===== config.mk =====
export PLATFORM = ihp-sg13g2
export DESIGN_NAME = rv32_mod_lsu_sequencer
export DESIGN_NICKNAME = d
export VERILOG_FILES = /design/src/rtl/rv32_mod_lsu_sequencer.sv
export SDC_FILE = /design/constraint.sdc
export NUM_CORES = 1
export LEC_CHECK = 0
export BUFFER_PORTS_ARGS = -buffer_cell sg13g2_buf_2
export CAP_MARGIN = 25
export CELL_PAD_IN_SITES_DETAIL_PLACEMENT = 0
export CELL_PAD_IN_SITES_GLOBAL_PLACEMENT = 1
export CORE_MARGIN = 18
export CORE_UTILIZATION = 37
export CTS_BUF_LIST = sg13g2_buf_8
export CTS_CLUSTER_DIAMETER = 30
export DETAILED_ROUTE_END_ITERATION = 7
export PLACE_DENSITY = 0.77
export SYNTH_ARGS = -nofsm -noshare
export SYNTH_HDL_FRONTEND = slang
export SYNTH_SLANG_ARGS = --single-unit
export TNS_END_PERCENT = 20

===== constraint.sdc =====
create_clock -name clk -period 1.4 [get_ports clk]
set_clock_uncertainty 0.05 [all_clocks]
set_input_delay 0.42 -clock clk [delete_from_list [all_inputs] [get_ports clk]]
set_output_delay 0.42 -clock clk [all_outputs]
set_load 0.02 [all_outputs]

===== src/rtl/rv32_mod_lsu_sequencer.sv =====
// rv32_mod_lsu_sequencer
// -----------------------------------------------------------------------------
// Sequences a single RV32 load or store onto a simple request/acknowledge
// memory bus and returns an extended load result or a fault to the pipeline.
//
// Optional feature: define RV32_LSU_TIMEOUT_EN to add an 8-bit bus timeout.
// Without it, a BUS transfer waits indefinitely for bus_ack / bus_err.
//
// Ports
//   clk, rst            clock (rising edge), synchronous active-high reset
//   start               memory op present; held by the pipeline until done
//   ram_req[3:0]        [1:0] width (00 byte, 01 half, 10 word, 11 invalid),
//                       [2] unsigned load, [3] unused
//   ram_wr              1 = store, 0 = load
//   addr, wdata         effective byte address, right-aligned store data
//   stall               hold the pipeline (combinational)
//   done                one-cycle completion pulse
//   load_data, fault,   result and status, nonzero only while done
//   fault_cause         01 misaligned/invalid, 10 bus error, 11 timeout
//   bus_req, bus_we,    bus request, driven only while the transfer is open
//   bus_addr, bus_be,
//   bus_wdata
//   bus_ack, bus_err,   bus response; bus_err wins over bus_ack
//   bus_rdata
//   dbg_state           current FSM state (0 IDLE, 1 BUS, 2 RESP)
//
// Bus handshake: a transfer is open while bus_req=1. Every bus output holds
// its value from the first request cycle until the cycle in which the bus
// returns bus_ack or bus_err (sampled on the rising edge); bus_req drops in the
// following cycle.
// -----------------------------------------------------------------------------
module rv32_mod_lsu_sequencer (
    input  logic        clk,
    input  logic        rst,
    input  logic        start,
    input  logic [3:0]  ram_req,
    input  logic        ram_wr,
    input  logic [31:0] addr,
    input  logic [31:0] wdata,
    output logic        stall,
    output logic        done,
    output logic [31:0] load_data,
    output logic        fault,
    output logic [1:0]  fault_cause,
    output logic        bus_req,
    output logic        bus_we,
    output logic [31:0] bus_addr,
    output logic [3:0]  bus_be,
    output logic [31:0] bus_wdata,
    input  logic        bus_ack,
    input  logic        bus_err,
    input  logic [31:0] bus_rdata,
    output logic [1:0]  dbg_state
);

    typedef enum logic [1:0] {
        IDLE = 2'd0,
        BUS  = 2'd1,
        RESP = 2'd2
    } state_t;

    state_t      state_q, state_d;
    logic [2:0]  req_q, req_d;
    logic        wr_q, wr_d;
    logic [31:0] addr_q, addr_d;
    logic [31:0] wdata_q, wdata_d;
    logic        fault_q, fault_d;
    logic [1:0]  cause_q, cause_d;
    logic [31:0] ldata_q, ldata_d;
`ifdef RV32_LSU_TIMEOUT_EN
    logic [7:0]  cnt_q, cnt_d;
`endif

    // ram_req[3] carries no meaning for this unit.
    logic unused_req_bit;
    assign unused_req_bit = ram_req[3];

    logic        aligned;
    logic [31:0] shifted;
    logic [31:0] ext_data;

    // Width 11 is never aligned, so it falls into the misaligned fault path.
    always_comb begin
        aligned = 1'b0;
        case (ram_req[1:0])
            2'b00:   aligned = 1'b1;
            2'b01:   aligned = ~addr[0];
            2'b10:   aligned = (addr[1:0] == 2'b00);
            default: aligned = 1'b0;
        endcase
    end

    // Move the addressed lane down to bit 0, then extend to 32 bits.
    always_comb begin
        shifted  = bus_rdata >> {addr_q[1:0], 3'b000};
        ext_data = shifted;
        case (req_q[1:0])
            2'b00:   ext_data = {{24{~req_q[2] & shifted[7]}}, shifted[7:0]};
            2'b01:   ext_data = {{16{~req_q[2] & shifted[15]}}, shifted[15:0]};
            default: ext_data = shifted;
        endcase
    end

    always_comb begin
        state_d = state_q;
        req_d   = req_q;
        wr_d    = wr_q;
        addr_d  = addr_q;
        wdata_d = wdata_q;
        fault_d = fault_q;
        cause_d = cause_q;
        ldata_d = ldata_q;
`ifdef RV32_LSU_TIMEOUT_EN
        cnt_d   = cnt_q;
`endif
        case (state_q)
            IDLE: begin
                if (start) begin
                    if (aligned) begin
                        req_d   = ram_req[2:0];
                        wr_d    = ram_wr;
                        addr_d  = addr;
                        wdata_d = wdata;
                        state_d = BUS;
`ifdef RV32_LSU_TIMEOUT_EN
                        cnt_d   = 8'd0;
`endif
                    end else begin
                        fault_d = 1'b1;
                        cause_d = 2'b01;
                        ldata_d = 32'd0;
                        state_d = RESP;
                    end
                end
            end
            BUS: begin
                if (bus_err) begin
                    fault_d = 1'b1;
                    cause_d = 2'b10;
                    ldata_d = 32'd0;
                    state_d = RESP;
                end else if (bus_ack) begin
                    fault_d = 1'b0;
                    cause_d = 2'b00;
                    ldata_d = wr_q ? 32'd0 : ext_data;
                    state_d = RESP;
                end
`ifdef RV32_LSU_TIMEOUT_EN
                // cnt_q counts unanswered BUS cycles; the 256th gives up.
                else if (cnt_q == 8'hFF) begin
                    fault_d = 1'b1;
                    cause_d = 2'b11;
                    ldata_d = 32'd0;
                    state_d = RESP;
                end else begin
                    cnt_d = cnt_q + 8'd1;
                end
`endif
            end
            RESP: begin
                fault_d = 1'b0;
                cause_d = 2'b00;
                ldata_d = 32'd0;
                state_d = IDLE;
            end
            default: state_d = IDLE;
        endcase
    end

    always_ff @(posedge clk) begin
        if (rst) begin
            state_q <= IDLE;
            req_q   <= 3'd0;
            wr_q    <= 1'b0;
            addr_q  <= 32'd0;
            wdata_q <= 32'd0;
            fault_q <= 1'b0;
            cause_q <= 2'b00;
            ldata_q <= 32'd0;
`ifdef RV32_LSU_TIMEOUT_EN
            cnt_q   <= 8'd0;
`endif
        end else begin
            state_q <= state_d;
            req_q   <= req_d;
            wr_q    <= wr_d;
            addr_q  <= addr_d;
            wdata_q <= wdata_d;
            fault_q <= fault_d;
            cause_q <= cause_d;
            ldata_q <= ldata_d;
`ifdef RV32_LSU_TIMEOUT_EN
            cnt_q   <= cnt_d;
`endif
        end
    end

    logic in_bus;
    logic in_resp;
    assign in_bus  = (state_q == BUS);
    assign in_resp = (state_q == RESP);

    assign stall     = ((state_q == IDLE) && start) || in_bus;
    assign done      = in_resp;
    assign fault     = in_resp & fault_q;
    assign fault_cause = in_resp ? cause_q : 2'b00;
    assign load_data = in_resp ? ldata_q : 32'd0;
    assign dbg_state = state_q;

    assign bus_req  = in_bus;
    assign bus_we   = in_bus & wr_q;
    assign bus_addr = in_bus ? {addr_q[31:2], 2'b00} : 32'd0;

    always_comb begin
        bus_be    = 4'b0000;
        bus_wdata = 32'd0;
        if (in_bus) begin
            case (req_q[1:0])
                2'b00: begin
                    bus_be    = 4'b0001 << addr_q[1:0];
                    bus_wdata = {4{wdata_q[7:0]}};
                end
                2'b01: begin
                    bus_be    = 4'b0011 << addr_q[1:0];
                    bus_wdata = {2{wdata_q[15:0]}};
                end
                default: begin
                    bus_be    = 4'b1111;
                    bus_wdata = wdata_q;
                end
            endcase
        end
    end

endmodule

# Yosys cells after proc, flatten, opt, wreduce, memory -nomap -nowiden
# Index checks and enable logic that the tools add are counted.
# totals
register_bits	105
out_inout_bits	109
inputBits	106
# op_classes
muxes	30
n_eq_ne	8
shift	3
bitwise_logic	6
n_reduce_logical	10
# ops
op	count
$mux 32	8
$pmux 32 s2	2
$pmux 32 s3	1
$shr 32x5->32	1
$mux 2	9
$logic_not 2->1	4
$pmux 4 s2	1
$eq 2x1->1 const B	3
$pmux 1 s3	2
$pmux 2 s3	1
$and 1x1->1	4
$eq 2x2->1 const B	2
$mux 1	4
$mux 4	1
$ne 2x2->1 const B	2
$pmux 2 s2	1
$reduce_and 4->1	1
$shl 1x2->4 const A	1
$shl 2x2->4 const A	1
$ne 3x3->1 const B	1
$reduce_and 3->1	1
$reduce_bool 3->1	1
$not 1->1	2
$reduce_and 2->1	1
2 further kinds	2

# Logic depth before layout (Yosys ltp)
# Gate-level depths: netlist of the first run.
# depth
depth_word	7
mapped_depth	9

# Worst setup path before layout of the first run
# OpenSTA, ideal clock, no wires.
# synth_timing
path_type	register to output
startpoint	reg state_q[0] (netlist: dbg_state[0])
endpoint	out bus_wdata[12]
arrival_time_ns	0.955
path_stages_with_launch	7
slack_ns	-0.025
path_cell_list	dfrbpq_1 -> buf_4 -> nand2b_1 -> buf_4 -> buf_1 -> buf_1 -> a21oi_1
# synth_between
elab_chain_len	2
# synth_rtl
item	line_no	rtl
from (decl)	62	state_t state_q, state_d;
from (signal assigned)	184	state_q <= state_d;
$eq 2x1->1	200	assign in_bus = (state_q == BUS);
$mux 32	217	if (in_bus) begin
to (decl)	49	output logic [31:0] bus_wdata,
# Every way passes these cells.

# Worst setup path in the final report of the first run
# layout_timing
startpoint	reg state_q[1] (netlist: dbg_state[1])
endpoint	out bus_wdata[4]
# Same word-level chain as after synthesis.

==> results.md, run 1 <==
* FF+latch count, synth at between 100 and 150
* Port-buffer cells at between 200 and 250
* Area share of xor/xnor cells in the synthesized design at 0%
* Final Util at between 50% and 60%
* Most common library cell in the layout ignoring fill and taps: buf_2
* Post-Syn Area at roughly 12000 sq um
* Fin. Hold Viols at 0
* Ant. Diodes at 0
* Non-filler instance count after layout at about 1200
* Max-slew headroom at ~90%
* Slowest cell on crit path: dfrbpq_2
* Worst-path cell chain: nand2b_2 -> inv_4 -> buf_16 -> buf_16 -> and2_1 -> buf_2
* Fillers at around 1800
* Cells after Synth at between 700 and 800
* Clock buffer depth at 2
* CTS root buf: buf_8
* Final Cycle Share at 106%
* Leak at between 0.9 and 1 uW
* Die width at about 210 um
* Hold_ws at 249 ps
* Post-synth top area cell: dfrbpq_1
* CTS tree: done
* Via/cell ratio at around 5.6
* Yosys warns at 1
* Design area at roughly 17000 sq um
* Die ar. at around 46000 sq um
* First-pass GRT wire length at 48200 um
* Failing checks: fanout limit, setup timing
* Crit path required time at 930 ps
* Worst hold path type: flip-flop to flip-flop
* Max-Cap Viols at 0
* Vias in the first global route at approximately 7000
* Yosys cell types at 31
* Initial Utilization at between 30 and 40%
* Largest stage delay, worst path at about 190 ps
* Fmax at 672 MHz
* Post-route ant nets at 0
* Compound-Gate Fraction of Synth Area at between 15 and 20%
* Synth Area per Inst at 14.8 sq um
* Setup_tns at -3550 ps
* H-tree levels at 4
* All-Layer GR Usage at 9.34%
* Post-DR wirelength/cell at around 27 um
* Synth top area share at approximately 44%
* PwrDens at a little over 400 nW/um^2
* CTS buffer count at 17
* Tap Count at 0
* Synthesized-area fraction occupied by and/or/nand/nor cells at between 20% and 30%
* DIE HEIGHT at 214 um
* Worst slew pin tran at approximately 250 ps
* Rows at 46
* Pins over their fanout limit at 1
* Antenna violations before repair at 0
* Largest family of logic cells by synthesized area: simple AND/OR/NAND/NOR gates
* RD Place Congestion at approximately 0.6
* PnR worst setup slack at -87.8 ps
* Startpoint types: flip-flop
* Largest cells by area after synthesis: dfrbpq_1, a21oi_1, nand3_1
* Initial drt markers at 370
* Worst VDD drop at around 0.011 V
* Vias at 6730
* GR Overflow Total at 0
* 1st-pass router iterations at 4
* RSZ-0062 raised after global routing: true
* Status: complete, but fails checks
* Core box area at about 30000 sq um
* CP Max Fanout at 8
* Fin nets at about 1300
* Residual DRC at 0
* Post-layout min period at approximately 1500 ps
* Setup CP Type: flip-flop to output port
* Arr. time, crit path at around 1000 ps
* Sequential-to-total area share from yosys stat at 44.1%
* Hold-fix buffers, CTS at 0
* Max-slew violation total from the final report at 0
* Placed cell area at 15200 sq um
* Clk pin slew, worst setup/hold paths at about 40 ps
* Commonest non-fill, non-tap cells in the layout: buf_2, tiehi, dfrbpq_1
* Crit. End Element: output port
* Crit path top cell by count: buf_16
* Ratio of cells with drive above 1 in the final layout at between 30% and 40%
* Layout Area Growth over Synthesis at 45.2%
* Final wirelength at approximately 33000 um
* Final HPWL DP at 26200 um
* CTS sink count at about 110
* Mux share of post-synthesis cell area at between 4 and 5%
* Ports at ~220
* Largest net degree at the start of global routing at 17
* Count of final setup violators at 73
* Dpl cells at approximately 1200
* Worst-skew pair later-pin latency at roughly 240 ps
[report_power, final]
part | internal (uW) | switching, uW
Combinational | 499 | 558
Clock | 902 | 763
Sequential | 4210 | 57.3
Total | 5610 | 1380
[routing by layer]
layer   routed length (um)  track usage, %
Metal3               14500            14.9
Metal4                 662          0.0389
Metal5                   0               0
Metal2               17500            23.3
[metrics by stage]
step,setup WS [ps],power (uW)
2_1_floorplan,-24.7,4800
3_3_place_gp,-16.3,5230
3_5_place_dp,-136,5240
4_1_cts,-142,6970
5_1_grt,-163,7250
6_report,-87.8,6990
[synth_stat cells (all sizes together)]
cell / number
tielo: 1
o21ai: 81
and2: 76
nor2b: 5
or2: 12
mux2: 28
nand3: 83
nand2: 70
or3: 3
nand2b: 12
nand4: 57
dfrbpq: 105
mux4: 1
nor2: 8
a21o: 12
a21oi: 102
or4: 1
buf: 89
a221oi: 11
inv: 20
nor4: 1
tiehi: 1
nor3: 10
[cell families after synthesis]
| kind of cell | count (synthesis) |
|---|---|
| compound gates | 206 |
| buf+inv | 109 |
| flops | 105 |
| mux | 29 |
| other cells | 2 |
| simple gates | 338 |
[final timing paths]
path | startpoint | endpoint | slack [ps] | cells past startpoint
setup reg to reg | dbg_state[1] | ldata_q[24] | 60 | 8
hold / removal | ldata_q[0] | ldata_q[0] | 250 | 2
hold reg to reg | ldata_q[0] | ldata_q[0] | 250 | 2
setup / recovery | dbg_state[1] | bus_wdata[4] | -90 | 6
[area by class of cell]
cell class,count,area (sq um),share of cell area (%)
sequential,105,5150,30.4
inverter,20,118,0.696
clock buffer,17,401,2.37
tie,107,777,4.58
multi-input combinational,573,5780,34.1
clock inverter,7,38.1,0.225
timing repair buffer,369,4690,27.7
[critical path, delay by kind of cell, from the launching register on]
| family | cells | cell delay [ps] |
|---|---|---|
| buffers and inverters | 4 | 360 |
| and+or+nand+nor | 2 | 230 |
| DFF | 1 | 190 |
[flip-flops by register name, summed over array words and instances (netlist names)]
register / flops
addr_q: 32
cause_q: 2
dbg_state: 2
fault_q: 1
ldata_q: 32
req_q: 3
wdata_q: 32
wr_q: 1
[timing repair]
action,4_1_cts,5_1_grt
gates resized for setup,67,75
endpoints found under the setup margin,98,126
pin swaps,6,9
gates cloned,0,0
setup buffers,6,3
(Power assumes the default switching activity.)
==> inputs of run 2 (changes only) <==
Settings changed: CORE_UTILIZATION 37 to 40, PLACE_DENSITY 0.77 to 0.79.
Clock period 1.4 ns to 1.9 ns, I/O delays scaled along.
==> results.md, run 2 (synthesis gave the netlist of run 1 again) <==
* RD Place Congestion at 0.585 (was 0.589)
* DIE HEIGHT at 207 um (was 214 um)
* Worst-skew pair later-pin latency at 240 ps (about the same)
* CP Max Fanout at 8 (unchanged)
* Die width at 207 um (was 214 um)
* Count of final setup violators at 0 (was 73)
* GR Overflow Total at 0 (unchanged)
* Leak at 0.888 uW (was 0.985 uW)
* Max-slew headroom at 87.3% (was 90.1%)
* H-tree levels at 4 (unchanged)
* Clock buffer depth at 2 (unchanged)
* RR Startpoint: dbg_state[0] (was dbg_state[1])
* Initial drt markers at 302 (was 370)
* FF/Latch Area at 5150 sq um (about the same)
* 1st-pass router iterations at 4 (unchanged)
* Worst hold path type: flip-flop to flip-flop (unchanged)
* Initial Utilization at 41.2% (was 37.9%)
* Startpoint types: flip-flop (unchanged)
* Crit. End Element: output port (unchanged)
* Fin. Hold Viols at 0 (unchanged)
* Status: complete, but fails checks (unchanged)
* Vias at 6507 (was 6730)
* Rows at 44 (was 46)
* CTS buffer count at 17 (unchanged)
* Final Cycle Share at between 90% and 100%
* RSZ-0062 raised after global routing: false (was true)
* Layout Area Growth over Synthesis at 28.7% (was 45.2%)
* Hold endpoint: ldata_q[6] (was ldata_q[0])
* Post-route ant nets at 0 (unchanged)
* Post-layout min period at between 1500 and 2000 ps
* Most common library cell in the layout ignoring fill and taps: buf_2 (unchanged)
* Setup CP Type: flip-flop to output port (unchanged)
* Arr. time, crit path at 1170 ps (was 1020 ps)
* Hold_ws at 252 ps (was 249 ps)
* Tap Count at 0 (unchanged)
* PwrDens at 332 nW/um^2 (was 412 nW/um^2)
* Pins over their fanout limit at 1 (unchanged)
* CTS tree: done (unchanged)
* Non-filler instance count after layout at 1168 (was 1198)
* Commonest non-fill, non-tap cells in the layout: buf_2, tiehi, dfrbpq_1, buf_1, a21oi_1 (was buf_2, tiehi, dfrbpq_1)
* Clk pin slew, worst setup/hold paths at 30 ps (was 40 ps)
* Port-buffer cells at 211 (unchanged)
* Top flop regs: addr_q (32), ldata_q (32), wdata_q (32) (unchanged)
* All-Layer GR Usage at 9.59% (was 9.34%)
* Crit path required time at 1280 ps (was 930 ps)
* Multi-input gate area at 5600 sq um (was 5780 sq um)
* Vias in the first global route at 6895 (was 7010)
* Ports at 215 (unchanged)
* Design Power at 4980 uW (was 6990 uW)
* DR WL Metal3 at 14100 um (was 14500 um)
* R2R setup slack at 360 ps (was 60 ps)
* Post-DR wirelength/cell at 26.5 um (was 27.2 um)
* First-pass GRT wire length at 46700 um (was 48200 um)
* Core box area at 28300 sq um (was 30800 sq um)
* Worst VDD drop at 0.00878 V (was 0.0109 V)
* DR WL Metal4 at 472 um (was 662 um)
* Metal2 Wirelength at 16400 um (was 17500 um)
* CTS sink count at 105 (unchanged)
* Hold path startpoint: ldata_q[6] (was ldata_q[0])
* Fillers at 1734 (was 1785)
* Ant. Diodes at 0 (unchanged)
* Largest net degree at the start of global routing at 17 (unchanged)
* Final wirelength at 31000 um (was 32600 um)
* Max-Cap Viols at 0 (unchanged)
* Failing checks: fanout limit (was fanout limit, setup timing)
* Fin nets at 1269 (was 1299)
* Fmax at roughly 560 MHz
* Worst slew pin tran at 319 ps (was 248 ps)
* Via/cell ratio at 5.57 (was 5.62)
* Residual DRC at 0 (unchanged)
* Worst setup startpoint: dbg_state[0] (was dbg_state[1])
* Hold depth at 2 (unchanged)
* Die ar. at 42800 sq um (was 45600 sq um)
* Dpl cells at 1141 (was 1165)
* Ratio of cells with drive above 1 in the final layout at 22.3% (was 30.4%)
* Final HPWL DP at 25300 um (was 26200 um)
* CTS root buf: buf_8 (unchanged)
* FF-to-FF path depth at 8 (unchanged)
* Max-slew violation total from the final report at 0 (unchanged)
* RR Endpoint: ldata_q[26] (was ldata_q[24])
* Antenna violations before repair at 0 (unchanged)
* Setup_tns at 0 ps (was -3550 ps)
==> run 2: cell count changes in the layout (fill, tap and decap cells not counted), moves of 3 or more <==
cell,change
and2_1,+3
buf_16,-7
buf_8,-77
buf_2,+29
dfrbpq_2,-3
a21oi_1,+26
buf_4,-7
and2_2,-3
buf_1,+32
dfrbpq_1,+3
a21oi_2,-26
==> run 2: critical path: stages, from the launching register on <==
cell and delay, ps:
dfrbpq_2 220, nand2b_1 90, buf_4 90, inv_4 60, buf_4 130, buf_2 120, and2_1 110, buf_2 100
==> run 2: repair_timing <==
item                       in CTS  in global routing
setup endpoints to repair      53                 36
hold buffers                    0                  0
resized for setup               6                  7
setup buffers                   3                  0
==> run 2: layout make-up <==
class                           instances  share of cell area (%)
Tie cell                              107                    5.17
Timing Repair Buffer                  339                    19.6
Sequential cell                       105                    34.2
Inverter                               20                   0.761
Multi-Input combinational cell        573                    37.3
Clock inverter                          7                   0.254
Clock buffer                           17                    2.67
==> run 2: worst max path at each step <==
stage | endpoint | slack, ps | cells after the start
final | bus_addr[22] | 110 | 7
after CTS | load_data[11] | 40 | 6
after global routing | load_data[8] | 0.7 | 6
after floorplan | bus_wdata[12] | 330 | 6
after global placement | bus_addr[21] | 100 | 6
after detailed placement | wdata_q[0] | 80 | 8
==> run 2: metrics by stage <==
step	instance area (sq um)	util (%)	worst slack, ps
after CTS	15000	52.9	40.8
after global placement	14500	51.2	100
after detailed placement	14500	51.3	76.9
final	15000	53.0	111
after floorplan	12400	-	325
after global routing	15000	53.0	0.733
==> run 2: power breakdown <==
part | switching (uW) | internal (uW) | total (uW)
clock network | 568 | 664 | 1230
registers | 42.0 | 3100 | 3140
logic | 372 | 233 | 605
total | 982 | 4000 | 4980
==> run 2: per-layer routing <==
layer / up-vias / track usage, % / share of wire, %
Metal3: 87 / 15.6 / 45
Metal1: 3499 / - / -
Metal5: - / 0 / 0
Metal4: 0 / 0 / 1.5
Metal2: 2921 / 23.6 / 53
==> inputs of run 3 (changes only) <==
Clock period 1.9 ns to 2.1 ns, I/O delays scaled along.
==> results.md, run 3 (synthesis gave the netlist of run 1 again) <==
* Status: complete, but fails checks (unchanged)
* Failing checks: fanout limit (unchanged)
* Max-Cap Viols at 0 (unchanged)
* Post-layout min period at 1970 ps
* Antenna violations before repair at 0 (unchanged)
* Crit path required time at 1420 ps (was 1280 ps)
* Crit path buffers/inverters at 4 (was 5)
* CTS root buf: buf_8 (unchanged)
* Slowest cell on crit path: dfrbpq_1 (was dfrbpq_2)
* Critical Path End: bus_wdata[9] (was bus_addr[22])
* Hold-fix buffers, CTS at 0 (unchanged)
* Post-route ant nets at 0 (unchanged)
* Final HPWL DP at 25300 um (about the same)
* Residual DRC at 0 (unchanged)
* Ant. Diodes at 0 (unchanged)
* CTS buffer count at 17 (unchanged)
* Setup_tns at 0 ps (unchanged)
* GR Overflow Total at 0 (unchanged)
* All-Layer GR Usage at 9.64% (was 9.59%)
* Count of final setup violators at 0 (unchanged)
* Design Power at 4520 uW (was 4980 uW)
* Final Cycle Share at between 90% and 100%
* Fin. Hold Viols at 0 (unchanged)
* Family with the most delay on the worst path: buffers and inverters (unchanged)
* Rows at 44 (unchanged)
* Port-buffer cells at 211 (unchanged)
* Fin nets at 1272 (was 1269)
* Core box area at 28300 sq um (unchanged)
* Arr. time, crit path at 1290 ps (was 1170 ps)
* Max-slew headroom at 86.4% (was 87.3%)
* CTS tree: done (unchanged)
* Crit path top cell by count: buf_2
* H-tree levels at 4 (unchanged)
* Clock buffer depth at 2 (unchanged)
* Max-slew violation total from the final report at 0 (unchanged)
* DIE HEIGHT at 207 um (unchanged)
* Worst VDD drop at 0.00474 V (was 0.00878 V)
* Post-DR wirelength/cell at 26.5 um (about the same)
* FF-to-FF path depth at 7 (was 8)
* Fmax at around 500 MHz
* Die ar. at 42800 sq um (unchanged)
* R2R setup slack at 500 ps (was 360 ps)
* Final Util at 53.1% (was 53.0%)
* Clk pin slew, worst setup/hold paths at 40 ps (was 30 ps)
* RR Endpoint: ldata_q[30] (was ldata_q[26])
* Crit. End Element: output port (unchanged)
* Vias at 6527 (was 6507)
* Initial Utilization at 41.2% (unchanged)
* Worst hold path type: flip-flop to flip-flop (unchanged)
* Via/cell ratio at 5.57 (about the same)
* PwrDens at 300 nW/um^2 (was 332 nW/um^2)
* RR Startpoint: req_q[0] (was dbg_state[0])
* Worst path depth at 6 (was 7)
* Tap Count at 0 (unchanged)
* Ports at 215 (unchanged)
* Largest net degree at the start of global routing at 17 (unchanged)
* Vias in the first global route at 6824 (was 6895)
* Worst-path cell chain: nand2b_2 -> buf_2 -> buf_2 -> buf_1 -> a21oi_1 -> buf_2 (was nand2b_1 -> buf_4 -> inv_4 -> buf_4 -> buf_2 -> and2_1 -> buf_2)
* RSZ-0062 raised after global routing: false (unchanged)
* Final wirelength at 31100 um (was 31000 um)
* Startpoint types: flip-flop (unchanged)
* Most common library cell in the layout ignoring fill and taps: buf_2 (unchanged)
* Setup CP Type: flip-flop to output port (unchanged)
* RD Place Congestion at 0.580 (was 0.585)
* Leak at 0.882 uW (was 0.888 uW)
* Largest stage delay, worst path at 270 ps (was 220 ps)
* Worst slew pin tran at 340 ps (was 319 ps)
* Commonest non-fill, non-tap cells in the layout: buf_2, buf_1, dfrbpq_1, tiehi, a21oi_1 (was buf_2, tiehi, dfrbpq_1, buf_1, a21oi_1)
* Layout Area Growth over Synthesis at 28.9% (was 28.7%)
* 1st-pass router iterations at 5 (was 4)
* CTS sink count at 105 (unchanged)
* Die width at 207 um (unchanged)
* Top flop regs: addr_q (32), ldata_q (32), wdata_q (32) (unchanged)
* Initial drt markers at 306 (was 302)
* Worst setup startpoint: dbg_state[0] (unchanged)
* Pins over their fanout limit at 1 (unchanged)
* Worst-skew pair later-pin latency at 230 ps (was 240 ps)
* Ratio of cells with drive above 1 in the final layout at 21.6% (was 22.3%)
* CP Max Fanout at 8 (unchanged)
* First-pass GRT wire length at 46700 um (about the same)
-- run 3: cell types whose count changed in the layout (fill, tap and decap cells not counted), moves of 3 or more --
| cell | previous run | this run |
|---|---|---|
| buf_1 | 104 | 114 |
| buf_8 | 18 | 21 |
| buf_2 | 225 | 222 |
| buf_4 | 9 | 2 |
-- run 3: per-layer routing --
metal	up-vias	track usage, %	share of wire [%]	wire length, um
Metal1	3503	-	-	-
Metal2	2913	23.8	52	16300
Metal3	111	15.6	46	14200
Metal4	0	0	2.1	642
Metal5	-	0	0	0
-- run 3: timing repair --
item / 4_1_cts / 5_1_grt
setup endpoints to repair: 2 / 16
gates resized for setup: 1 / 4
setup buffers: 0 / 0
-- run 3: worst reg2reg max path: stages (launching register included) --
cell	delay, ps
dfrbpq_1	200
buf_1	210
buf_1	220
mux2_1	200
a221oi_1	150
or4_1	130
buf_1	180
nand4_1	120
-- run 3: final cells by class --
cell class	count	area (sq um)
Tie cell	107	777
Multi-Input combinational cell	573	5600
Clock buffer	17	401
Clock inverter	7	38.1
Fill cell	1769	13300
Inverter	20	114
Sequential cell	105	5140
Timing Repair Buffer	342	2960
-- run 3: power breakdown --
part           switching (uW)  internal, uW
registers                36.4          2810
clock network             518           601
logic                     341           217
-- run 3: worst min-delay path by stage --
stage                            end  depth (start not counted)  startpoint  slack (ps)
final                     ldata_q[3]                          2  ldata_q[3]         250
after global routing      ldata_q[2]                          2  ldata_q[2]         270
after CTS                 cause_q[1]                          2  cause_q[1]         250
after detailed placement  cause_q[1]                          2  cause_q[1]         240
after global placement    cause_q[1]                          2  cause_q[1]         240
after floorplan           cause_q[0]                          2  cause_q[0]         210
-- run 3: stage by stage --
stage / std cells / area (sq um) / worst slack (ps) / hold WS (ps)
5_1_grt: 1171 / 15000 / 1.87 / 272
3_5_place_dp: 1147 / 14600 / 170 / 239
4_1_cts: 1171 / 15000 / 14.1 / 252
6_report: 1171 / 15000 / 133 / 246
3_3_place_gp: 1144 / 14600 / 256 / 238
2_1_floorplan: 894 / 12400 / 465 / 214
